Note: the PDK is modified. The flow below ran on ASAP7 with modified .lib files, in which the cells' delays, pin capacitances and power were randomly rescaled. The results are therefore not those of the original ASAP7. The other PDK files (.lef, .gds, wire RC) are unchanged.

<file path="src/rtl/lzc_normalizer_if.sv">
// lzc_normalizer_if: valid/ready input and output channels of the left-normalizer.
interface lzc_normalizer_if #(
    parameter int WIDTH = 32,
    parameter int CW    = $clog2(WIDTH + 1)
);
    logic             in_valid;
    logic             in_ready;
    logic [WIDTH-1:0] in_data;
    logic             out_valid;
    logic             out_ready;
    logic [WIDTH-1:0] out_data;
    logic [CW-1:0]    out_count;
    logic             out_zero;
    modport master (
        output in_valid, in_data, out_ready,
        input  in_ready, out_valid, out_data, out_count, out_zero
    );
    modport slave (
        input  in_valid, in_data, out_ready,
        output in_ready, out_valid, out_data, out_count, out_zero
    );
endinterface

</file>
<file path="src/rtl/lzc_normalizer.sv">
// lzc_normalizer: iterative left-normalizer, shifts up to STEP bits per cycle
// and reports the total shift as the leading-zero count.
module lzc_normalizer #(
    parameter int WIDTH = 32,
    parameter int STEP  = 4
) (
    input  logic            clk,
    input  logic            rst_n,
    lzc_normalizer_if.slave bus
);
    localparam int CW = $clog2(WIDTH + 1);
    typedef enum logic [1:0] {IDLE, SHIFT, DONE} state_t;
    state_t           state, state_nx;
    logic [WIDTH-1:0] work;
    logic [CW-1:0]    cnt, z, amt;
    logic [STEP-1:0]  top;
    logic             hit;
    logic             accept;
    assign top    = work[WIDTH-1 -: STEP];
    assign accept = state == IDLE && bus.in_valid;
    // Leading zeros inside the inspected top field; no hit means shift a full STEP.
    always_comb begin
        z   = '0;
        hit = 1'b0;
        for (int i = STEP - 1; i >= 0; i--)
            if (!hit && top[i]) begin
                hit = 1'b1;
                z   = CW'(STEP - 1 - i);
            end
        amt = hit ? z : CW'(STEP);
    end
    always_ff @(posedge clk or negedge rst_n)
        if (!rst_n) state <= IDLE;
        else        state <= state_nx;
    always_comb begin
        state_nx      = state;
        bus.in_ready  = state == IDLE;
        bus.out_valid = state == DONE;
        if (accept)
            state_nx = bus.in_data == '0 ? DONE : SHIFT;
        else if (state == SHIFT && hit)
            state_nx = DONE;
        else if (state == DONE && bus.out_ready)
            state_nx = IDLE;
    end
    always_ff @(posedge clk or negedge rst_n)
        if (!rst_n) begin
            work          <= '0;
            cnt           <= '0;
            bus.out_data  <= '0;
            bus.out_count <= '0;
            bus.out_zero  <= 1'b0;
        end else if (accept) begin
            work <= bus.in_data;
            cnt  <= '0;
            if (bus.in_data == '0) begin
                bus.out_data  <= '0;
                bus.out_count <= CW'(WIDTH);
                bus.out_zero  <= 1'b1;
            end
        end else if (state == SHIFT) begin
            work <= work << amt;
            cnt  <= cnt + amt;
            if (hit) begin
                bus.out_data  <= work << amt;
                bus.out_count <= cnt + amt;
                bus.out_zero  <= 1'b0;
            end
        end
endmodule

</file>
<file path="src/flat_wrapper.sv">
// flat-port wrapper written by rule: the top's interface ports become plain ports
module lzc_normalizer_flat 
#(
    parameter int WIDTH = 32,
    parameter int STEP  = 4
)
  (clk, rst_n, bus_in_valid, bus_in_data, bus_out_ready, bus_in_ready, bus_out_valid, bus_out_data, bus_out_count, bus_out_zero);
  lzc_normalizer_if #(.WIDTH(WIDTH)) bus_i ();
  input  logic clk;
  input  logic rst_n;
  input wire logic [$bits(bus_i.in_valid)-1:0] bus_in_valid;
  input wire logic [$bits(bus_i.in_data)-1:0] bus_in_data;
  input wire logic [$bits(bus_i.out_ready)-1:0] bus_out_ready;
  output wire logic [$bits(bus_i.in_ready)-1:0] bus_in_ready;
  output wire logic [$bits(bus_i.out_valid)-1:0] bus_out_valid;
  output wire logic [$bits(bus_i.out_data)-1:0] bus_out_data;
  output wire logic [$bits(bus_i.out_count)-1:0] bus_out_count;
  output wire logic [$bits(bus_i.out_zero)-1:0] bus_out_zero;
  assign bus_i.in_valid = bus_in_valid;
  assign bus_i.in_data = bus_in_data;
  assign bus_i.out_ready = bus_out_ready;
  assign bus_in_ready = bus_i.in_ready;
  assign bus_out_valid = bus_i.out_valid;
  assign bus_out_data = bus_i.out_data;
  assign bus_out_count = bus_i.out_count;
  assign bus_out_zero = bus_i.out_zero;
  lzc_normalizer #(.WIDTH(WIDTH), .STEP(STEP)) u_core (.clk(clk), .rst_n(rst_n), .bus(bus_i));
endmodule
</file>
<file path="config.mk">
export PLATFORM = asap7
export DESIGN_NAME = lzc_normalizer_flat
export DESIGN_NICKNAME = d
export VERILOG_FILES = /design/src/rtl/lzc_normalizer_if.sv /design/src/rtl/lzc_normalizer.sv /design/src/flat_wrapper.sv
export SDC_FILE = /design/constraint.sdc
export NUM_CORES = 1
export LEC_CHECK = 0
export ABC_AREA = 1
export BUFFER_PORTS_ARGS = -buffer_cell BUFx2_ASAP7_75t_R
export CAP_MARGIN = 30
export CORE_ASPECT_RATIO = 0.5
export CORE_MARGIN = 1.2
export CORE_UTILIZATION = 25
export CORNER = TC
export CTS_CLUSTER_SIZE = 16
export DETAILED_ROUTE_END_ITERATION = 8
export PLACE_DENSITY = 0.52
export SYNTH_ARGS = -nofsm -noshare
export SYNTH_HDL_FRONTEND = slang
export SYNTH_SLANG_ARGS = --single-unit
export TC_NLDM_LIB_FILES = /design/modified/asap7sc7p5t_AO_RVT_TT_nldm_211120.lib /design/modified/asap7sc7p5t_INVBUF_RVT_TT_nldm_220122.lib /design/modified/asap7sc7p5t_OA_RVT_TT_nldm_211120.lib /design/modified/asap7sc7p5t_SIMPLE_RVT_TT_nldm_211120.lib /design/modified/asap7sc7p5t_SEQ_RVT_TT_nldm_220123.lib
</file>
<file path="constraint.sdc">
# times in ps, capacitances in fF
create_clock -name clk -period 603 [get_ports clk]
set_clock_uncertainty 20 [all_clocks]
set_input_delay 60.3 -clock clk [delete_from_list [all_inputs] [get_ports clk]]
set_output_delay 60.3 -clock clk [all_outputs]
set_load 1 [all_outputs]
</file>
<file path="asap7_excerpts/config.mk">
# Excerpt of asap7/config.mk
# The design's config.mk overrides what is set with ?=.
export DONT_USE_CELLS          = *x1p*_ASAP7* *xp*_ASAP7*
export DONT_USE_CELLS          += SDF* ICG*
export IO_PLACER_H             ?= M4
export IO_PLACER_V             ?= M5
export MIN_ROUTING_LAYER       ?= M2
export MIN_CLK_ROUTING_LAYER   ?= M4
export MAX_ROUTING_LAYER       ?= M7
</file>
<file path="asap7_excerpts/tech.lef">
# Excerpt of asap7/lef/asap7_tech_1x_201209.lef
LAYER M1
  TYPE ROUTING ;
  DIRECTION VERTICAL ;
  PITCH 0.036 ;
  WIDTH 0.018 ;
END M1
LAYER M2
  TYPE ROUTING ;
  DIRECTION HORIZONTAL ;
  WIDTH 0.018 ;
  PITCH 0.045 0.036 ;
END M2
LAYER M3
  TYPE ROUTING ;
  DIRECTION VERTICAL ;
  PITCH 0.036 ;
  WIDTH 0.018 ;
END M3
LAYER M4
  TYPE ROUTING ;
  DIRECTION HORIZONTAL ;
  PITCH 0.048 ;
  WIDTH 0.024 ;
END M4
LAYER M5
  TYPE ROUTING ;
  DIRECTION VERTICAL ;
  PITCH 0.048 ;
  WIDTH 0.024 ;
END M5
LAYER M6
  TYPE ROUTING ;
  DIRECTION HORIZONTAL ;
  PITCH 0.064 ;
  WIDTH 0.032 ;
END M6
LAYER M7
  TYPE ROUTING ;
  DIRECTION VERTICAL ;
  PITCH 0.064 ;
  WIDTH 0.032 ;
  TYPE ROUTING ;
  DIRECTION VERTICAL ;
END M7
# Excerpt of asap7/lef/asap7sc7p5t_28_R_1x_220121a.lef
SITE asap7sc7p5t
  CLASS CORE ;
  SIZE 0.054 BY 0.270 ;
END asap7sc7p5t
</file>
<file path="asap7_excerpts/setRC.tcl">
# Excerpt of asap7/setRC.tcl
# kohm/um and fF/um, for estimates until the routed wires are extracted.
set_layer_rc -layer M2 -resistance 4.62311E-02 -capacitance 1.84542E-01
set_layer_rc -layer M3 -resistance 3.63251E-02 -capacitance 1.53955E-01
set_layer_rc -layer M4 -resistance 2.03083E-02 -capacitance 1.89434E-01
set_layer_rc -layer M5 -resistance 1.93005E-02 -capacitance 1.71593E-01
set_layer_rc -layer M6 -resistance 1.18619E-02 -capacitance 1.76146E-01
set_layer_rc -layer M7 -resistance 1.25311E-02 -capacitance 1.47030E-01
set_wire_rc -signal -resistance 3.23151E-02 -capacitance 1.73323E-01
set_wire_rc -clock -resistance 5.13971E-02 -capacitance 1.44549E-01
</file>
<file path="asap7_excerpts/modified/cells.lib">
/* Modified .lib (not the original ASAP7 values) */
/* Excerpt of the modified library that the flow read. Cells: for some kinds of gate, the type with
   the most total area after synthesis of run 1. It also covers part of the worst setup path after
   synthesis of run 1. Some of that path's arcs have their delay table, with only the index points
   near the path's slews and loads. The other tables are samples, cut to their first index points.
   All files have the units and conditions of the first. Everything else is left out. */
/* /design/modified/asap7sc7p5t_AO_RVT_TT_nldm_211120.lib (modified) */
library (asap7sc7p5t_AO_RVT_TT_nldm_211120) {
  delay_model : table_lookup;
  capacitive_load_unit (1,ff);
  leakage_power_unit : "1pW";
  time_unit : "1ps";
  voltage_unit : "1V";
  input_threshold_pct_fall : 50;
  input_threshold_pct_rise : 50;
  nom_voltage : 0.7;
  output_threshold_pct_fall : 50;
  output_threshold_pct_rise : 50;
  slew_lower_threshold_pct_fall : 10;
  slew_lower_threshold_pct_rise : 10;
  slew_upper_threshold_pct_fall : 90;
  slew_upper_threshold_pct_rise : 90;
  lu_table_template (delay_template_7x7_x1) {
    variable_1 : input_net_transition;
    variable_2 : total_output_net_capacitance;
  }
  cell (AOI21x1_ASAP7_75t_R) {
    area : 0.11664;
    leakage_power () {
      value : 199.326;
    }
    pin (Y) {
      direction : output;
      function : "(!A1 * !B) + (!A2 * !B)";
      timing () {
        related_pin : "A2";
        timing_sense : negative_unate;
        timing_type : combinational;
        cell_rise (delay_template_7x7_x1) {
          index_1 ("10, 20");
          index_2 ("0.72, 1.44, 2.88");
          values ( \
            "9.76475, 12.1705, 16.8812", \
            "11.8577, 14.4225, 19.1664" \
          );
        }
      }
    }
    pin (A1) {
      direction : input;
      capacitance : 1.10139;
    }
    pin (A2) {
      direction : input;
      capacitance : 0.953656;
    }
    pin (B) {
      direction : input;
      capacitance : 1.12303;
    }
  }
}
/* /design/modified/asap7sc7p5t_INVBUF_RVT_TT_nldm_220122.lib (modified) */
library (asap7sc7p5t_INVBUF_RVT_TT_nldm_211120) {
  lu_table_template (delay_template_7x7_x1) {
    variable_1 : input_net_transition;
    variable_2 : total_output_net_capacitance;
  }
  cell (BUFx2_ASAP7_75t_R) {
    area : 0.0729;
    leakage_power () {
      value : 227.831;
    }
    pin (Y) {
      direction : output;
      function : "A";
    }
    pin (A) {
      direction : input;
      capacitance : 0.614421;
    }
  }
  cell (BUFx3_ASAP7_75t_R) {
    area : 0.08748;
    pin (Y) {
      direction : output;
      function : "A";
      timing () {
        related_pin : "A";
        timing_sense : positive_unate;
        timing_type : combinational;
        cell_fall (delay_template_7x7_x1) {
          index_1 ("10, 20, 40");
          index_2 ("2.88, 5.76, 11.52");
          values ( \
            "17.2758, 20.4318, 26.0368", \
            "20.3586, 23.4972, 28.9599", \
            "25.6684, 28.911, 34.5369" \
          );
        }
      }
    }
    pin (A) {
      direction : input;
      capacitance : 0.724028;
    }
  }
  cell (INVx1_ASAP7_75t_R) {
    area : 0.04374;
    leakage_power () {
      value : 109.48;
    }
    pin (Y) {
      direction : output;
      function : "!A";
      timing () {
        related_pin : "A";
        timing_sense : negative_unate;
        timing_type : combinational;
        cell_fall (delay_template_7x7_x1) {
          index_1 ("40, 80");
          index_2 ("0.72, 1.44, 2.88");
          values ( \
            "8.89023, 11.9411, 16.4707", \
            "11.6295, 15.891, 22.2417" \
          );
        }
      }
    }
    pin (A) {
      direction : input;
      capacitance : 0.669522;
    }
  }
}
/* /design/modified/asap7sc7p5t_OA_RVT_TT_nldm_211120.lib (modified) */
library (asap7sc7p5t_OA_RVT_TT_nldm_211120) {
  lu_table_template (delay_template_7x7_x1) {
    variable_1 : input_net_transition;
    variable_2 : total_output_net_capacitance;
  }
  power_lut_template (power_template_7x7_x1) {
    variable_1 : input_transition_time;
    variable_2 : total_output_net_capacitance;
  }
  cell (OAI21x1_ASAP7_75t_R) {
    area : 0.11664;
    leakage_power () {
      value : 296.98;
    }
    pin (Y) {
      direction : output;
      function : "(!A1 * !A2) + (!B)";
      timing () {
        related_pin : "A2";
        timing_sense : negative_unate;
        timing_type : combinational;
        cell_rise (delay_template_7x7_x1) {
          index_1 ("10, 20");
          index_2 ("0.72, 1.44");
          values ( \
            "9.1189, 11.3372", \
            "11.0435, 13.4228" \
          );
        }
      }
      internal_power () {
        related_pin : "B";
        when : "(!A1 * A2)";
        rise_power (power_template_7x7_x1) {
          index_1 ("5, 10");
          index_2 ("0.72, 1.44, 2.88");
          values ( \
            "0.333216, 0.336795, 0.342545", \
            "0.32351, 0.329991, 0.332347" \
          );
        }
      }
    }
    pin (A1) {
      direction : input;
      capacitance : 1.42387;
    }
    pin (A2) {
      direction : input;
      capacitance : 1.2192;
    }
    pin (B) {
      direction : input;
      capacitance : 1.60088;
    }
  }
}
/* /design/modified/asap7sc7p5t_SIMPLE_RVT_TT_nldm_211120.lib (modified) */
library (asap7sc7p5t_SIMPLE_RVT_TT_nldm_211120) {
  lu_table_template (delay_template_7x7_x1) {
    variable_1 : input_net_transition;
    variable_2 : total_output_net_capacitance;
  }
  power_lut_template (power_template_7x7_x1) {
    variable_1 : input_transition_time;
    variable_2 : total_output_net_capacitance;
  }
  cell (AND2x2_ASAP7_75t_R) {
    area : 0.08748;
    leakage_power () {
      value : 244.151;
    }
    pin (Y) {
      direction : output;
      function : "(A * B)";
      timing () {
        related_pin : "A";
        timing_sense : positive_unate;
        timing_type : combinational;
        cell_rise (delay_template_7x7_x1) {
          index_1 ("5, 10");
          index_2 ("1.44, 2.88");
          values ( \
            "14.7162, 17.4298", \
            "15.6335, 18.339" \
          );
        }
      }
    }
    pin (A) {
      direction : input;
      capacitance : 0.618657;
    }
    pin (B) {
      direction : input;
      capacitance : 0.673692;
    }
  }
  cell (FAx1_ASAP7_75t_R) {
    area : 0.20412;
    leakage_power () {
      value : 407.403;
    }
    pin (CON) {
      direction : output;
      function : "(!A * !B) + (!A * !CI) + (!B * !CI)";
      timing () {
        related_pin : "A";
        timing_sense : negative_unate;
        timing_type : combinational;
        cell_rise (delay_template_7x7_x1) {
          index_1 ("5, 10, 20");
          index_2 ("0.72, 1.44");
          values ( \
            "11.6576, 15.0773", \
            "12.6286, 16.081", \
            "14.3662, 17.8142" \
          );
        }
      }
    }
    pin (SN) {
      direction : output;
      function : "(A * B * !CI) + (A * !B * CI) + (!A * B * CI) + (!A * !B * !CI)";
    }
    pin (A) {
      direction : input;
      capacitance : 1.82696;
    }
    pin (B) {
      direction : input;
      capacitance : 1.99671;
    }
    pin (CI) {
      direction : input;
      capacitance : 1.49446;
    }
  }
  cell (NAND2x1_ASAP7_75t_R) {
    area : 0.08748;
    leakage_power () {
      value : 124.993;
    }
    pin (Y) {
      direction : output;
      function : "(!A) + (!B)";
      timing () {
        related_pin : "A";
        timing_sense : negative_unate;
        timing_type : combinational;
        cell_fall (delay_template_7x7_x1) {
          index_1 ("20, 40");
          index_2 ("0.72, 1.44");
          values ( \
            "8.82846, 10.9069", \
            "10.9746, 13.5366" \
          );
        }
      }
    }
    pin (A) {
      direction : input;
      capacitance : 1.00008;
    }
    pin (B) {
      direction : input;
      capacitance : 1.00023;
    }
  }
  cell (NOR2x1_ASAP7_75t_R) {
    area : 0.08748;
    leakage_power () {
      value : 100.117;
    }
    pin (Y) {
      direction : output;
      function : "(!A * !B)";
      timing () {
        related_pin : "B";
        timing_sense : negative_unate;
        timing_type : combinational;
        cell_fall (delay_template_7x7_x1) {
          index_1 ("10, 20, 40");
          index_2 ("1.44, 2.88");
          values ( \
            "8.88711, 12.6625", \
            "11.4223, 15.2976", \
            "15.0723, 20.1773" \
          );
        }
      }
      internal_power () {
        related_pin : "B";
        rise_power (power_template_7x7_x1) {
          index_1 ("5, 10");
          index_2 ("0.72, 1.44");
          values ( \
            "0.232643, 0.237202", \
            "0.225267, 0.232283" \
          );
        }
      }
    }
    pin (A) {
      direction : input;
      capacitance : 1.05143;
    }
    pin (B) {
      direction : input;
      capacitance : 1.06804;
    }
  }
  cell (OR4x1_ASAP7_75t_R) {
    area : 0.10206;
    leakage_power () {
      value : 99.4861;
    }
    pin (Y) {
      direction : output;
      function : "(A) + (B) + (C) + (D)";
      timing () {
        related_pin : "A";
        timing_sense : positive_unate;
        timing_type : combinational;
        cell_rise (delay_template_7x7_x1) {
          index_1 ("5, 10");
          index_2 ("0.72, 1.44, 2.88");
          values ( \
            "9.31258, 11.4279, 15.4458", \
            "10.4821, 12.5874, 16.609" \
          );
        }
      }
    }
    pin (A) {
      direction : input;
      capacitance : 0.751181;
    }
    pin (B) {
      direction : input;
      capacitance : 0.695337;
    }
    pin (C) {
      direction : input;
      capacitance : 0.690199;
    }
    pin (D) {
      direction : input;
      capacitance : 0.714712;
    }
  }
  cell (TIEHIx1_ASAP7_75t_R) {
    area : 0.04374;
    leakage_power () {
      value : 1.83258;
    }
    pin (H) {
      direction : output;
      function : "1";
    }
  }
  cell (XOR2x2_ASAP7_75t_R) {
    area : 0.16038;
    leakage_power () {
      value : 313.476;
    }
    pin (Y) {
      direction : output;
      function : "(A * !B) + (!A * B)";
      timing () {
        related_pin : "A";
        timing_sense : positive_unate;
        timing_type : combinational;
        when : "!B";
        cell_rise (delay_template_7x7_x1) {
          index_1 ("5, 10");
          index_2 ("1.44, 2.88");
          values ( \
            "14.3343, 16.7654", \
            "15.085, 17.5144" \
          );
        }
      }
    }
    pin (A) {
      direction : input;
      capacitance : 1.26155;
    }
    pin (B) {
      direction : input;
      capacitance : 1.33168;
    }
  }
}
/* /design/modified/asap7sc7p5t_SEQ_RVT_TT_nldm_220123.lib (modified) */
library (asap7sc7p5t_SEQ_RVT_TT_nldm_220123) {
  lu_table_template (delay_template_7x7) {
    variable_1 : input_net_transition;
    variable_2 : total_output_net_capacitance;
  }
  power_lut_template (passive_power_template_7x1) {
    variable_1 : input_transition_time;
  }
  cell (DFFASRHQNx1_ASAP7_75t_R) {
    area : 0.37908;
    leakage_power () {
      value : 692.532;
    }
    pin (QN) {
      direction : output;
      function : "IQN";
      timing () {
        related_pin : "CLK";
        timing_sense : non_unate;
        timing_type : rising_edge;
        cell_rise (delay_template_7x7) {
          index_1 ("5, 10");
          index_2 ("2.88, 5.76");
          values ( \
            "44.2011, 53.7939", \
            "45.3767, 54.9701" \
          );
        }
      }
    }
    pin (CLK) {
      direction : input;
      capacitance : 0.523076;
      internal_power () {
        when : "(!D * !RESETN * !SETN * !QN)";
        rise_power (passive_power_template_7x1) {
          index_1 ("5, 10, 20");
          values ( \
            "0.299056, 0.295801, 0.290335" \
          );
        }
      }
    }
    pin (D) {
      direction : input;
      capacitance : 0.634697;
    }
    pin (RESETN) {
      direction : input;
      capacitance : 0.835963;
    }
    pin (SETN) {
      direction : input;
      capacitance : 1.21978;
    }
    ff (IQN,IQNN) {
      clear : "!SETN";
      clocked_on : "CLK";
      next_state : "!D";
      preset : "!RESETN";
    }
  }
}
</file>
# results with the modified .lib
# Cells and area after synthesis of run 1, for the excerpt's cell types
synth_cell_usage:
  columns: ["lib_cell", "count", "total_area_um2"]
  rows:
  - ["DFFASRHQNx1", 79, 29.947]
  - ["OAI21x1", 119, 13.880]
  - ["NOR2x1", 104, 9.098]
  - ["AOI21x1", 65, 7.582]
  - ["NAND2x1", 54, 4.724]
  - ["INVx1", 83, 3.630]
  - ["BUFx2", 18, 1.312]
  - ["BUFx3", 9, 0.787]
  - ["OR4x1", 7, 0.714]
  - ["AND2x2", 7, 0.612]
  - ["XOR2x2", 2, 0.321]
  - ["FAx1", 1, 0.204]
  - ["TIEHIx1", 1, 0.044]
  - ["other types (15)", 78, 9.492]
  - ["all cells", 627, 82.348]

# Slew, load and delay along the worst setup path after synthesis of run 1
# Ideal clock, no wire load.
synth_launch:
  kind: "register to register"
  launch_clock_arrival_ps: 0.0
synth_arcs:
  columns: ["lib_cell", "arc", "edges", "input_slew_ps", "output_load_fF", "cell_delay_ps"]
  rows:
  - ["DFFASRHQNx1", "CLK->QN", "rise->rise", 0.0, 5.43, 51.5]
  - ["INVx1", "A->Y", "rise->fall", 41.1, 2.19, 14.4]
  - ["NAND2x1", "B->Y", "fall->rise", 16.1, 3.09, 18.3]
  - ["NAND2x1", "A->Y", "rise->fall", 28.1, 1.34, 11.6]
  - ["BUFx3", "A->Y", "fall->fall", 13.6, 10.42, 26.0]
  - ["BUFx4f", "A->Y", "fall->fall", 23.2, 10.59, 26.3]
  - ["NAND2x1", "B->Y", "fall->rise", 18.8, 2.26, 16.4]
  - ["NAND3x1", "A->Y", "rise->fall", 24.2, 1.95, 13.1]
  - ["AOI21x1", "A2->Y", "fall->rise", 17.1, 1.07, 12.5]
  - ["NOR2x1", "B->Y", "rise->fall", 17.0, 2.44, 13.3]
  - ["OAI21x1", "A2->Y", "fall->rise", 17.5, 0.63, 10.3]
synth_path_end:
  t_arrival_ps: 213.8
  required_ps: 565.4
  path_slack_ps: 351.7

# results with the modified .lib
==> flow_summary.toml, run 1 <==
[placed_design]
dp.final_hpwl_um = 1430
detailed_place.area_um2 = 92.2
port-buffer-count = 76
place_congestion = 0.531
pre_cts_slack_ps = 198

[pwr]
switching_share = 0.461
power.internal_mw = 0.691
leakage_nw = 113
powerDensity_nw_per_um2 = 13500
power_mw = 1.28
relative_contribution_of_sequential_cells_to_total_power = 0.272
worst_ir_drop_vdd_v = 0.00450
comb_power_share = 0.571
power_frac_clock = 0.157
power.net_switching_mw = 0.592

[die]
fp.dieArea_um2 = 428
dieHeight_um = 15.2
row_count = 46
placeableCoreArea_um2 = 318
num_io_pins = 77
fp.dieW_um = 28.1
floorplan.initialDensity = 0.259

[clocking]
htreeDepth = 3
insertion_delay_to_the_later_sink_of_the_worst_skew_pair_ps = 48
cts.repair_timing.setup_buffer_count = 0
cts_buffers = 9
clk_pin_slew_worst_paths_ps = 18
cts-resized-gates = 0
post_cts_hold_buffer_count = 0
cts.path.max_buffers = 2
cts_tree = "done"
tritoncts_num_sinks = 79
cts_root_buf = "BUFx8_ASAP7_75t_R"

[yosys]
yosys.area_share.xor_xnor = 0.00390
synth-main-ff-cell = "DFFASRHQNx1_ASAP7_75t_R"
mappedNetlistArea_um2 = 82.3
synth_simple_gate_area_share = 0.214
synth_adder_area_share = 0.00248
synth_cell_type_count = 28
synth-async-reset-ratio = 1.00
synth_warnings = 1
synth_compound_gate_area_share = 0.331
syn-instance-count = 627
yosys_register_bits = 79
syn-mean-instance-area_um2 = 0.131
dominant_combinational_cell_family_by_area_after_synthesis = "compound AO/OA/AOI/OAI gates"
synth_sequential_area_ratio = 0.364

[final_layout]
proportion_of_layout_cells_with_a_drive_suffix_above_1 = 0.161
multiInputGateArea_um2 = 45.3
antenna-diode-count = 0
finish.net_count = 802
number_of_inserted_filler_cells_in_the_final_layout = 1512
area_of_all_placed_cells_without_fillers_um2 = 95.3
area_overhead_vs_synth_pct = 15.7
area.sequential_um2 = 29.9

[global_routing]
global_route_wire_length_before_repair_um = 2970
largest_net_degree_at_the_start_of_global_routing = 43
number_of_global_route_vias_before_repair = 5551
grt.overflow.total = 0
gr-usage-all-layers = 0.0545

[status]
status = "finished clean"

[timing]
whs_ps = 12.8
finalHoldViolations = 0
final_critical_path_setup_slack_ps = 216
achievable-frequency_mhz = 2590
max_slew_margin = 0.345
final-max-slew-violation-count = 0
rsz_0062_raised_after_global_routing = "false"
min_period_over_period = 0.641
final-setup-viol-count = 0
worstMarginPinSlew_ps = 210
clock_period_minus_final_worst_setup_slack_ps = 387
setup_total_negative_slack_ps = 0

[hold_path]
hold_start = "bus_in_data[26]"
worst_hold_path_type = "in -> reg"

[route]
drc_errors = 0
postRouteAntennaNets = 0
finalWirelength_um = 1880
vias = 5945
post_drt_via_cell_ratio = 6.71
detail_route.first_pass.iterations = 2
dr.first_iter.drc_count = 99
routedWlPerCell_um = 2.12

[setup_path]
crit_fanout = 31
cp-startpoint = "u_core.work[31]"
critPathArrivalTime_ps = 398
setup.worst_path.end_class = "flop"
worstReg2RegStart = "u_core.work[31]"
critPathRequiredTime_ps = 614
critical_path_class = "reg -> reg"
start_kind = "flop"

[run]
timing.max_cap.violations = 0
[sequential cells by signal (all words and copies together) (netlist names)]
signal                count
u_core.cnt                6
u_core.bus.out_zero       1
u_core.bus.out_count      6
u_core.work              32
u_core.state              2
u_core.bus.out_data      32
[area by class of cell]
type | instances | area share
clock buffers | 15 | 0.0315
clock inverters | 1 | 0.000765
inverters | 86 | 0.0399
multi-input cells | 426 | 0.476
flip-flops and latches | 79 | 0.314
well taps | 116 | 0.0355
tie cells | 79 | 0.0363
repair buffers | 84 | 0.0661
[metrics by stage]
| stage | std cells | utilization |
|---|---|---|
| finish | 886 | 0.300 |
| global route | 886 | 0.300 |
| CTS | 886 | 0.300 |
| detailed placement | 870 | 0.290 |
| global placement | 870 | 0.290 |
| floorplan | 705 | - |
[cells in the mapped netlist (3+ instances only)]
cell type / instances / share of area
OR4x1_ASAP7_75t_R: 7 / 0.0087
BUFx6f_ASAP7_75t_R: 6 / 0.011
OR3x1_ASAP7_75t_R: 3 / 0.0032
NAND2x1_ASAP7_75t_R: 54 / 0.057
NOR2x2_ASAP7_75t_R: 3 / 0.0053
DFFASRHQNx1_ASAP7_75t_R: 79 / 0.36
NOR2x1_ASAP7_75t_R: 104 / 0.11
AO32x1_ASAP7_75t_R: 4 / 0.0057
AO21x1_ASAP7_75t_R: 10 / 0.011
BUFx3_ASAP7_75t_R: 9 / 0.0096
AND3x1_ASAP7_75t_R: 6 / 0.0064
AOI22x1_ASAP7_75t_R: 28 / 0.050
NAND3x1_ASAP7_75t_R: 3 / 0.0058
AND2x2_ASAP7_75t_R: 7 / 0.0074
BUFx2_ASAP7_75t_R: 18 / 0.016
INVx1_ASAP7_75t_R: 83 / 0.044
OR2x2_ASAP7_75t_R: 5 / 0.0053
OAI21x1_ASAP7_75t_R: 119 / 0.17
AOI21x1_ASAP7_75t_R: 65 / 0.092
INVx2_ASAP7_75t_R: 3 / 0.0021
[kinds of logic after synthesis]
group | count (synthesis)
adder cells (fa/ha/maj) | 1
XOR/XNOR | 2
AO/OA/AOI/OAI | 229
other | 1
buffers and inverters | 121
flip-flops | 79
AND/OR/NAND/NOR | 194
[metal layers]
| layer | track usage | share of wire | vias to the layer above | wire length (um) |
|---|---|---|---|---|
| M5 | 0.0172 | 0.042 | 0 | 78 |
| M4 | 0.0159 | 0.060 | 77 | 112 |
| M3 | 0.110 | 0.49 | 235 | 928 |
| M2 | 0.122 | 0.40 | 3383 | 756 |
| M7 | 0 | 0 | - | 0 |
| M6 | 0 | 0 | 0 | 0 |
| M1 | - | - | 2250 | - |
[cells in the final DEF (no fill, tap or decap), types with 4 or more instances in the layout]
cell type                count
NAND2x1_ASAP7_75t_R         54
OR4x1_ASAP7_75t_R            7
AND3x1_ASAP7_75t_R           6
AOI21x1_ASAP7_75t_R         65
BUFx2_ASAP7_75t_R           76
AOI22x1_ASAP7_75t_R         28
OAI21x1_ASAP7_75t_R        119
INVx1_ASAP7_75t_R           83
AO32x1_ASAP7_75t_R           4
AND2x2_ASAP7_75t_R           7
BUFx8_ASAP7_75t_R           10
DFFASRHQNx1_ASAP7_75t_R     79
NOR2x1_ASAP7_75t_R         104
TIEHIx1_ASAP7_75t_R         79
AO21x1_ASAP7_75t_R          10
OR2x2_ASAP7_75t_R            5
BUFx3_ASAP7_75t_R            7
[critical path: stages, from the launching register on]
cell                     delay [ps]
DFFASRHQNx1_ASAP7_75t_R          61
NAND2x2_ASAP7_75t_R              24
NOR2x2_ASAP7_75t_R               65
INVx1_ASAP7_75t_R                34
BUFx3_ASAP7_75t_R                67
OAI21x1_ASAP7_75t_R              29
AOI21x1_ASAP7_75t_R              16
NOR2x1_ASAP7_75t_R               21
OAI21x1_ASAP7_75t_R              12
[power groups by stage]
stage          Clock (mW)  Combinational [mW]  Sequential, mW
2_1_floorplan           0               0.648           0.342
3_3_place_gp            0               0.735           0.353
3_5_place_dp            0               0.738           0.353
4_1_cts             0.204               0.740           0.350
5_1_grt             0.210               0.774           0.354
6_report            0.202               0.733           0.349
[path summary, 6_finish.rpt]
kind / to / slack [ps] / depth (start not counted)
hold / removal: u_core.work[26] / 13 / 3
hold reg to reg: u_core.bus.out_count[1] / 20 / 1
setup / recovery: u_core.bus.out_data[11] / 216 / 8
setup reg to reg: u_core.bus.out_data[11] / 216 / 8
max in group asynchronous: u_core.bus.out_data[11] / 415 / 2
min in group asynchronous: u_core.bus.out_data[2] / 22 / 1
No activity file was read; power rests on OpenSTA's default activity.
==> run 2: changes to the inputs <==
ABC_AREA = 0   (was 1)
clock period = 400 ps   (was 603 ps; I/O delays follow)
# results with the modified .lib
==> flow_summary.toml, run 2 <==
[status]
status = "finished clean"

[pwr]
leakage_nw = 118
worst_ir_drop_vdd_v = 0.00460
comb_power_share = 0.614
power.net_switching_mw = 0.907
relative_contribution_of_sequential_cells_to_total_power = 0.264
powerDensity_nw_per_um2 = 23900
power_mw = 2.16
power.internal_mw = 1.25
power_frac_clock = 0.123
switching_share = 0.420

[yosys]
synth_cell_type_count = 43
synthDominantCellAreaShare = 0.391
synth_warnings = 1
synth-async-reset-ratio = 1.00
most_numerous_cell_types_in_the_synthesized_netlist = "DFFASRHQNx1_ASAP7_75t_R (79), INVx1_ASAP7_75t_R (78), AO21x1_ASAP7_75t_R (47), OA211x2_ASAP7_75t_R (47), AND3x1_ASAP7_75t_R (37)"
synth-main-ff-cell = "DFFASRHQNx1_ASAP7_75t_R"
synth_sequential_area_ratio = 0.391
netlist.top_cell.by_area = "DFFASRHQNx1_ASAP7_75t_R"
yosys_register_bits = 79
syn-mean-instance-area_um2 = 0.136
mappedNetlistArea_um2 = 76.6
syn-instance-count = 565
yosysMostFrequentCell = "DFFASRHQNx1_ASAP7_75t_R"
ys_top_cells_by_area = "DFFASRHQNx1_ASAP7_75t_R (39%), OA211x2_ASAP7_75t_R (7.2%), AO21x1_ASAP7_75t_R (5.4%), OA21x2_ASAP7_75t_R (4.8%), INVx1_ASAP7_75t_R (4.5%)"

[hold_path]
worst_hold_path_type = "in -> reg"
hold_path_depth = 4

[placed_design]
detailed_place.area_um2 = 85.4
place_congestion = 0.555
pre_cts_slack_ps = 72.7
dp.final_hpwl_um = 1440
count_of_placed_standard_cells_including_taps = 774
port-buffer-count = 76

[route]
detail_route.first_pass.iterations = 4
dr.first_iter.drc_count = 240
finalWirelength_um = 2090
post_drt_via_cell_ratio = 7.87
postRouteAntennaNets = 0
vias = 6462
drc_errors = 0
routedWlPerCell_um = 2.54

[timing]
final_critical_path_setup_slack_ps = 64.2
whs_ps = 2.37
clock_period_minus_final_worst_setup_slack_ps = 336
worstMarginPinSlew_ps = 169
final-setup-viol-count = 0
rsz_0062_raised_after_global_routing = "false"
max_slew_margin = 0.471
achievable-frequency_mhz = 2980
final-max-slew-violation-count = 0
setup_total_negative_slack_ps = 0
finalHoldViolations = 0
min_period_over_period = 0.839

[die]
fp.dieArea_um2 = 401
placeableCoreArea_um2 = 300
num_io_pins = 77
floorplan.initialDensity = 0.255
row_count = 45
fp.dieW_um = 27.2
dieHeight_um = 14.8

[setup_path]
setup.worst_path.end_class = "flop"
critPathCapture = "u_core.work[17]"
critPathRequiredTime_ps = 411
critical_path_class = "reg -> reg"
start_kind = "flop"
worstReg2RegStart = "u_core.work[31]"
critPathArrivalTime_ps = 347
worst_r2r_endpoint = "u_core.work[17]"
regToRegSetupSlack_ps = 64
cp-startpoint = "u_core.work[31]"
reg2reg_depth = 5
crit_fanout = 28

[clocking]
cts-resized-gates = 0
cts_root_buf = "BUFx8_ASAP7_75t_R"
cts_tree = "done"
cts.path.max_buffers = 2
cts.repair_timing.setup_buffer_count = 0
htreeDepth = 3
tritoncts_num_sinks = 79
cts_buffers = 9
clk_pin_slew_worst_paths_ps = 16
insertion_delay_to_the_later_sink_of_the_worst_skew_pair_ps = 49

[final_layout]
finish.net_count = 763
post-route-util = 0.301
layout_top_registers = "u_core.bus.out_data x32, u_core.work x32"
final_cell_count_no_fill = 821
number_of_inserted_filler_cells_in_the_final_layout = 1418
area_overhead_vs_synth_pct = 17.8
layout_commonest_cell = "BUFx2_ASAP7_75t_R"
layout.cells.most_common_list = "BUFx2_ASAP7_75t_R (107), DFFASRHQNx1_ASAP7_75t_R (79), TIEHIx1_ASAP7_75t_R (79)"
proportion_of_layout_cells_with_a_drive_suffix_above_1 = 0.390
area.sequential_um2 = 29.9
multiInputGateArea_um2 = 39.4
area_of_all_placed_cells_without_fillers_um2 = 90.3
antenna-diode-count = 0

[global_routing]
global_route_wire_length_before_repair_um = 3210
number_of_global_route_vias_before_repair = 5946
m3_usage = 0.133
grt.overflow.total = 0
global_route.peak_usage_layer = "M2"
gr-usage-all-layers = 0.0634
m2_track_utilization_from_global_routing = 0.143
largest_net_degree_at_the_start_of_global_routing = 52
groute.layer.m4.usage = 0.0118

[run]
timing.max_cap.violations = 0
run 2: changes by cell type after synthesis, sizes merged, moves of 20 or more:
cell / delta
AND3: +31
AO21: +37
AOI21: -40
AOI22: -27
NAND2: -42
NOR2: -105
OA21: +34
OA211: +47
OA33: +20
OAI21: -108
OAI22: +23
run 2: cells by family after synthesis:
family / share of synthesized area
AOI/OAI and AO/OA: 0.343
and+or+nand+nor: 0.158
buffers and inverters: 0.0944
DFF: 0.391
xor gates and xnor gates: 0.00837
adders and majority gates: 0.00438
other: 0.000571
run 2: layout make-up:
cell class	instances	share of cell area
inverters	79	0.0384
repair buffers	116	0.0971
multi-input cells	362	0.436
clock buffers	11	0.0246
tie cells	79	0.0383
flip-flops and latches	79	0.332
clock inverters	5	0.00452
well taps	90	0.0291
run 2: power groups by stage:
stage | clock network [mW] | registers, mW | logic [mW]
finish | 0.265 | 0.569 | 1.32
CTS | 0.268 | 0.569 | 1.33
global route | 0.276 | 0.578 | 1.38
global placement | 0 | 0.574 | 1.31
detailed placement | 0 | 0.575 | 1.32
floorplan | 0 | 0.534 | 1.20
run 2: metal layers:
layer  up-vias  wire [um]  share of wire
M1        2304          -              -
M2        3637        818           0.39
M3         430       1050           0.50
M4          89        140          0.067
M5           2         81          0.039
M6           0          0              0
M7           -          0              0
run 2: timing repair:
item | in CTS | in global routing
setup endpoints to repair | 0 | 0
hold endpoints to repair | 33 | 0
hold buffers | 31 | 0
run 2: worst min-delay path by stage:
stage / from / to / slack, ps
2_1_floorplan: rst_n / u_core.bus.out_count[0] / 6
6_report: bus_in_data[1] / u_core.work[1] / 2
4_1_cts: bus_in_data[1] / u_core.work[1] / 0.7
3_3_place_gp: u_core.bus.out_count[5] / u_core.bus.out_count[5] / 20
3_5_place_dp: u_core.bus.out_count[5] / u_core.bus.out_count[5] / 20
5_1_grt: bus_in_data[19] / u_core.work[19] / 0.4
run 2: worst max-delay path, stage by stage (launching register included):
cell	delay, ps
DFFASRHQNx1_ASAP7_75t_R	95
INVx1_ASAP7_75t_R	85
OA21x2_ASAP7_75t_R	38
OA33x2_ASAP7_75t_R	33
OA211x2_ASAP7_75t_R	30
OAI22x1_ASAP7_75t_R	11
